===== src/rtl/uart_rx_ctrl.sv =====
// UART receive-path controller: oversampled bit-timing strobes, frame watchdog,
// and a first-word-fall-through receive FIFO with sticky overrun/timeout status.
module uart_rx_ctrl #(
  parameter int Oversample = 16,
  parameter int DataLength = 8,
  parameter int FifoDepth  = 8
) (
  input  logic                         i_clk,
  input  logic                         i_rst,
  input  logic                         i_prescaler_en,
  output logic                         o_strobe,
  output logic                         o_half,
  input  logic [DataLength-1:0]        i_rx_data,
  input  logic                         i_rx_fifo_write_en,
  input  logic                         i_parity_error,
  input  logic                         i_stop_bit_error,
  output logic                         o_rx_abort,
  output logic [DataLength-1:0]        o_rd_data,
  output logic                         o_rd_err,
  output logic                         o_rd_valid,
  input  logic                         i_rd_ready,
  output logic [$clog2(FifoDepth):0]   o_fifo_count,
  output logic                         o_overrun,
  output logic                         o_timeout,
  input  logic                         i_clear_status
);

  localparam int CntW    = $clog2(Oversample);
  localparam int WdLimit = (DataLength + 4) * Oversample;
  localparam int WdW     = $clog2(WdLimit + 1);
  localparam int PtrW    = $clog2(FifoDepth);
  localparam int CountW  = PtrW + 1;

  localparam logic [CntW-1:0]   CntLast = CntW'(Oversample - 1);
  localparam logic [CntW-1:0]   CntMid  = CntW'(Oversample / 2 - 1);
  localparam logic [WdW-1:0]    WdLast  = WdW'(WdLimit - 1);
  localparam logic [CountW-1:0] CountFull = CountW'(FifoDepth);

  logic [CntW-1:0]       cnt;
  logic [WdW-1:0]        wd;
  logic [PtrW-1:0]       wptr;
  logic [PtrW-1:0]       rptr;
  logic [CountW-1:0]     count;
  logic [DataLength:0]   mem [FifoDepth];
  logic [DataLength:0]   head;
  logic                  full;
  logic                  pop;
  logic                  push_ok;
  logic                  overrun_set;

  // Bit-timing prescaler; held at zero whenever the receiver is idle.
  always_ff @(posedge i_clk) begin
    if (i_rst || !i_prescaler_en || cnt == CntLast) begin
      cnt <= '0;
    end else begin
      cnt <= cnt + CntW'(1);
    end
  end

  assign o_strobe = i_prescaler_en && (cnt == CntLast);
  assign o_half   = i_prescaler_en && (cnt == CntMid);

  // Watchdog: abort fires on the edge where wd would step onto the limit,
  // so the pulse and the sticky flag appear together in the following cycle.
  always_ff @(posedge i_clk) begin
    if (i_rst) begin
      wd         <= '0;
      o_rx_abort <= 1'b0;
      o_timeout  <= 1'b0;
    end else begin
      o_rx_abort <= 1'b0;
      if (!i_prescaler_en) begin
        wd <= '0;
      end else if (wd == WdLast) begin
        wd         <= '0;
        o_rx_abort <= 1'b1;
      end else begin
        wd <= wd + WdW'(1);
      end
      o_timeout <= (i_prescaler_en && wd == WdLast) || (o_timeout && !i_clear_status);
    end
  end

  assign full        = (count == CountFull);
  assign o_rd_valid  = (count != '0);
  assign pop         = o_rd_valid && i_rd_ready;
  assign push_ok     = i_rx_fifo_write_en && (!full || pop);
  assign overrun_set = i_rx_fifo_write_en && full && !pop;

  always_ff @(posedge i_clk) begin
    if (push_ok) begin
      mem[wptr] <= {i_parity_error | i_stop_bit_error, i_rx_data};
    end
  end

  always_ff @(posedge i_clk) begin
    if (i_rst) begin
      wptr      <= '0;
      rptr      <= '0;
      count     <= '0;
      o_overrun <= 1'b0;
    end else begin
      if (push_ok) wptr <= wptr + PtrW'(1);
      if (pop)     rptr <= rptr + PtrW'(1);
      case ({push_ok, pop})
        2'b10:   count <= count + CountW'(1);
        2'b01:   count <= count - CountW'(1);
        default: count <= count;
      endcase
      o_overrun <= overrun_set || (o_overrun && !i_clear_status);
    end
  end

  assign head         = mem[rptr];
  assign o_rd_data    = head[DataLength-1:0];
  assign o_rd_err     = head[DataLength];
  assign o_fifo_count = count;

endmodule


===== config.mk =====
export PLATFORM = asap7
export DESIGN_NAME = uart_rx_ctrl
export DESIGN_NICKNAME = d
export VERILOG_FILES = /design/src/rtl/uart_rx_ctrl.sv
export SDC_FILE = /design/constraint.sdc
export NUM_CORES = 1
export LEC_CHECK = 0
export BUFFER_PORTS_ARGS = -buffer_cell BUFx2_ASAP7_75t_R
export CELL_PAD_IN_SITES_DETAIL_PLACEMENT = 0
export CELL_PAD_IN_SITES_GLOBAL_PLACEMENT = 1
export CORE_MARGIN = 1.2
export CORE_UTILIZATION = 51
export CORNER = BC
export CTS_BUF_LIST = BUFx2_ASAP7_75t_R BUFx4_ASAP7_75t_R BUFx8_ASAP7_75t_R
export CTS_CLUSTER_SIZE = 28
export DETAILED_ROUTE_END_ITERATION = 10
export PLACE_DENSITY = 0.89
export SYNTH_ARGS = -nofsm -noshare
export SYNTH_HDL_FRONTEND = slang
export SYNTH_SLANG_ARGS = --single-unit

===== constraint.sdc =====
# times in ps, capacitances in fF
create_clock -name i_clk -period 440 [get_ports i_clk]
set_input_delay 22 -clock i_clk [delete_from_list [all_inputs] [get_ports i_clk]]
set_output_delay 22 -clock i_clk [all_outputs]
set_load 2 [all_outputs]

### After elaboration in Yosys (flattened, before gate mapping)

Memories as Yosys holds them, arrays and structs flattened. A register that Yosys moved wholly into a read port is not among the register bits.
Cells that the tools add are included.

* flip-flop bits (word level): 25
* RAM bits: 72
* word-level logic and storage cells: 51
* memories: 1

Memory list
* mem: depth 8, width 9, rd ports 1, clocked after Yosys merged registers in 1, write ports 1, RTL line 44 `logic [DataLength:0] mem [FifoDepth];`

* add/subtract/negate cells: 6
* equal/unequal tests: 6
* mux-type cells: 6
* bitwise logic cells: 2
* reductions and logical operators: 22

Operators by type and width (number)
* $logic_and 1x1->1: 9
* $add 4x1->4 const B: 2
* $add 8x1->8 const B: 1
* $eq 4x4->1 const B: 2
* $eq 8x8->1 const B: 1
* $pmux 4 s2: 1
* $add 3x1->3 const B: 2
* $mux 3: 2
* $logic_or 1x1->1: 5
* $eq 4x3->1 const B: 1
* $logic_not 1->1: 4
* $reduce_bool 4->1: 1
* $sub 4x1->4 const B: 1
* $mux 1: 3
* $reduce_or 3->1: 1
* $eq 2x1->1 const B: 1
* $eq 2x2->1 const B: 1
* $reduce_bool 2->1: 1
* $reduce_or 2->1: 1
* $not 1->1: 1
* $or 1x1->1: 1

### Depth between registers and ports, before layout

* depth in word-level cells: 6
* gate-level depth with buffers: 9
* depth with buffers taken out: 8

### Worst setup path before layout

Ideal clock, no wire load.

* path type: register -> register
* start point: reg count[0], in the netlist o_fifo_count[0]
* end point: reg count[2], in the netlist o_fifo_count[2]
* arrival: 231.0 ps
* data required time: 432.4 ps
* path slack: 201.3 ps
* stages on the path, launching flop included: 9
* buffers on the path: 0
* cells stage by stage: DFFHQNx1 AND4x1 OR3x1 INVx1 FAx1 INVx1 OR4x1 OA211x2 AO21x1

* longest elaborated chain between the ends: 6

RTL lines
* start, declared: RTL line 43 `logic [CountW-1:0] count;`
* start signal, assigned: RTL line 106 `2'b10: count <= count + CountW'(1);`
* start signal, assigned: RTL line 107 `2'b01: count <= count - CountW'(1);`
* start signal, assigned: RTL line 108 `default: count <= count;`
* $eq 4x4->1 / $reduce_bool 4->1 (equally long branches): RTL line 84, 85
* $logic_not 1->1 / $logic_and 1x1->1 (equally long branches): RTL line 87, 86
* $logic_or 1x1->1: RTL line 87 `assign push_ok = i_rx_fifo_write_en && (!full || pop);`
* $logic_and 1x1->1: RTL line 87
* $eq 2x1->1 / $eq 2x2->1 (equally long branches): RTL line 105 `case ({push_ok, pop})`
* $pmux 4 s2 / $reduce_bool 2->1 (equally long branches)

Parallel ways exist; a longest one is shown, timed or not.
A chain may end at the register's enable or synchronous reset.

==> metrics.md <==
| Metric | Value |
|---|---|
| Result of the run | `complete, no violations` |
| Number of detailed-routing iterations run before antenna repair | `4` |
| Max-capacitance violation count | `0` |
| Critical path peak fanout | `46` |
| Placement-stage cell area | `70.6 µm²` |
| Class of the tightest hold or removal check | `in2reg` |
| Hold Path Sink | `wptr[1]$_SDFFE_PP0P_` |
| Max Clock Skew | `approximately 3.4 ps` |
| Most area-hungry cell type in the Yosys netlist | `DFFHQNx1` |
| Critical path endpoint category | `primary output` |
| Layout overhead on the synthesized area | `7.46%` |
| Die Ht | `14.0 µm` |
| Slack of the worst reg-to-reg path | `between 150 and 200 ps` |
| Fraction of final layout cells with drive strength greater than 1 | `between 20% and 30%` |
| Unrepaired setup endpoints after global routing | `false` |
| Highest clock rate | `3350 MHz` |
| Insertion delay to the later sink of the worst-skew pair | `a little under 50 ps` |
| DRC violations left | `0` |
| R2R Path Start | `o_fifo_count[2]$_SDFFE_PP0P_` |
| Vias | `4709` |
| Aggregate global routing overflow | `0` |
| Startpoint of the lowest-slack hold path | `i_rst` |
| Startpoint kind of the worst setup timing path | `register` |
| Number of gates given a new drive strength after cts | `0` |
| Count of distinct cell types in the synthesized netlist | `27` |
| Transition time of the tightest slew-check pin | `126 ps` |
| M4 usage | `roughly 3.3%` |
| Setup TNS Final | `0 ps` |
| Final worst path period share | `between 60% and 70%` |
| M3 track demand over resource | `between 15 and 20%` |
| Post-route ant nets | `0` |
| Average wire per cell in the routed design | `between 1.5 and 2 µm` |
| Clock transition at the register clock pins on the worst setup and hold paths after CTS | `between 20 and 25 ps` |
| Net count after synthesis | `about 580` |
| Antenna Diode Count | `0` |
| Count of clock tree sinks | `100` |
| Power density over the cells | `approximately 13000 mW/mm²` |
| Portion of the post-synthesis area used by sequential elements | `between 40% and 50%` |
| Internal cell power | `0.670 mW` |
| Synth Warn # | `1` |
| Combinational cell fraction of total power | `33.4%` |
| Endpoints failing hold | `0` |
| Static Leak | `~46 nW` |
| Final core occ | `approximately 56%` |
| Total half-perimeter wirelength after legalization and detailed placement | `837 µm` |
| Number of global-route vias before repair | `around 4400` |
| Crit Path Category | `reg2out` |
| Data arrival time of the critical path | `277 ps` |
| Maximum clock path buffer count | `2` |
| Die width | `between 10 and 15 µm` |
| Number of clock buffers inserted by TritonCTS | `9` |
| Initial Util | `52.3%` |
| Area of the mapped netlist | `~68 µm²` |
| IO Count | `35` |
| Setup Fix Bufs, Post-CTS | `0` |
| Area contributors post-synth | `DFFHQNx1, AO21x1, AND3x1` |
| Worst EP required | `418 ps` |
| Largest net degree at the start of global routing | `47` |
| Worst slew margin | `60.5%` |
| Number of cells in the finished layout apart from fillers | `~680` |
| #FFs+latches synth | `100` |
| Global-route track usage on M2 | `18.5%` |
| Routability-driven placement congestion ratio | `about 0.54` |
| Mean area per synthesized cell | `about 0.12 µm²` |
| Overall Global Routing Usage | `just over 8%` |
| Peak ir drop on the vdd network | `around 4.7 mV` |
| Sequential Power Share | `a little under half` |
| Cell chosen for the clock root | `BUFx4` |
| Total Routed Length | `~1300 µm` |
| Area share of the largest cell type after synthesis | `a little over two fifths` |
| Cell area after layout | `between 70 and 80 µm²` |
| H-tree lvl count | `3` |
| Number of placed cells counting well taps | `roughly 650` |
| I/O Buffers | `34` |
| TritonCTS clock tree | `built` |
| Overall die area | `slightly below 200 µm²` |
| Busiest layer in global routing | `M2` |
| Period minus WS final | `299 ps` |
| Final Max Tran Viols | `0` |
| First-pass GRT wire length | `roughly 2100 µm` |
| Average vias per placed instance | `roughly 7.0` |
| Mapped Cells | `~560` |
| Worst reg2reg path depth | `8` |
| Number of DRC violations after detailed-routing iteration 0 | `47` |
| Number of rows created at floorplan | `42` |
| Number of setup violations in the final report | `0` |
| Capture point of the worst reg-to-reg path | `o_fifo_count[2]$_SDFFE_PP0P_` |
| Net switching power | `0.318 mW` |
| Core area | `130 µm²` |
| Clock network power share | `between 15 and 20%` |
| Cell count of the worst hold path | `4` |
| Layout Nets | `approximately 600` |
| Switch share | `between 30% and 40%` |
## stage by stage
stage | total power [mW] | setup WS, ps | hold WS, ps
3_3_place_gp | 0.803 | 190 | 35.9
5_1_grt | 1.02 | 132 | 2.63
2_1_floorplan | 0.756 | 201 | 18.3
3_5_place_dp | 0.806 | 184 | 36.9
4_1_cts | 0.991 | 145 | 2.52
6_report | 0.988 | 141 | 3.98
## final cells by class
type	instances	area (µm²)
timing repair buffer	51	3.75
fill	710	57.1
tap	84	2.45
inverter	85	3.72
sequential	100	29.2
multi-input combinational	340	32.6
clock inverter	3	0.262
clock buffer	12	1.34
## repair_timing
item / CTS / global route
setup endpoints to repair: 0 / 0
endpoints found under the hold margin: 19 / 0
hold buffers: 15 / 0
## worst max-delay path by stage
stage                                       startpoint                            to  cells after the start
after detailed placement  o_fifo_count[2]$_SDFFE_PP0P_  o_fifo_count[2]$_SDFFE_PP0P_                      8
after global placement    o_fifo_count[2]$_SDFFE_PP0P_  o_fifo_count[2]$_SDFFE_PP0P_                      8
after global routing                          register                  o_rd_data[2]                      6
after CTS                                     register                  o_rd_data[3]                      6
after floorplan           o_fifo_count[0]$_SDFFE_PP0P_  o_fifo_count[2]$_SDFFE_PP0P_                      8
final                                         register                  o_rd_data[2]                      6
## placed cells by master (no fill, tap or decap)
cell type / instances
AND2x2: 6
AND3x1: 84
AND4x1: 7
AO21x1: 89
AO31x2: 1
AOI21x1: 8
BUFx2: 50
BUFx3: 2
BUFx4: 9
BUFx8: 2
DFFHQNx1: 100
FAx1: 1
INVx1: 85
INVx3: 1
INVx4: 1
INVx5: 1
NAND2x1: 41
NAND2x2: 1
NAND3x2: 1
NOR2x1: 23
OA211x2: 29
OA21x2: 11
OA22x2: 2
OA31x2: 3
OAI21x1: 4
OR2x2: 4
OR3x1: 16
OR4x1: 3
OR5x1: 2
XOR2x2: 4
## kinds of logic (layout without fill, tap and decap cells)
group / Yosys count / after routing / share of synthesized area, %
flip-flops: 100 / 100 / 42.7
AND/OR/NAND/NOR: 188 / 188 / 24.8
AO/OA/AOI/OAI: 147 / 147 / 21.8
buffers and inverters: 118 / 151 / 9.43
adder cells (fa/ha/maj): 1 / 1 / 0.299
XOR/XNOR: 4 / 4 / 0.940
## state kept, by name, summed over array words and instances, names as in the netlist, named ones only
register / count
mem: 72
wd: 8
cnt: 4
o_fifo_count: 4
rptr: 3
wptr: 3
o_overrun: 1
o_rx_abort: 1
o_timeout: 1
## layer usage
layer | up-vias | routed length, µm
M2 | 2483 | 504
M5 | 2 | 22
M3 | 271 | 623
M1 | 1922 | -
M7 | - | 0
M6 | 0 | 0
M4 | 31 | 128
## power groups by stage
stage	Sequential, mW	Combinational, mW	Clock, mW
detailed placement	0.480	0.327	0
CTS	0.465	0.331	0.195
global route	0.468	0.346	0.203
floorplan	0.473	0.283	0
global placement	0.478	0.324	0
finish	0.465	0.330	0.193
## worst max-delay path, stage by stage, from the launching register on
cell and delay, ps:
DFFHQNx1 39, BUFx3 44, INVx1 38, OA211x2 39
OR3x1 22, OA21x2 14, BUFx2 15
## synth_stat cells
library cell,instances
NAND2x1,41
FAx1,1
OR2x2,4
AOI21x1,8
DFFHQNx1,100
AO31x2,1
AND2x2,6
NOR2x1,23
OAI21x1,4
BUFx6f,2
INVx1,85
BUFx4f,1
OR5x1,2
OA21x2,11
OR3x1,16
OA22x2,2
OA211x2,29
AND3x1,84
XOR2x2,4
NAND2x2,1
BUFx3,8
AO21x1,89
BUFx2,22
OR4x1,3
OA31x2,3
AND4x1,7
NAND3x2,1
(Power assumes the default switching activity.)
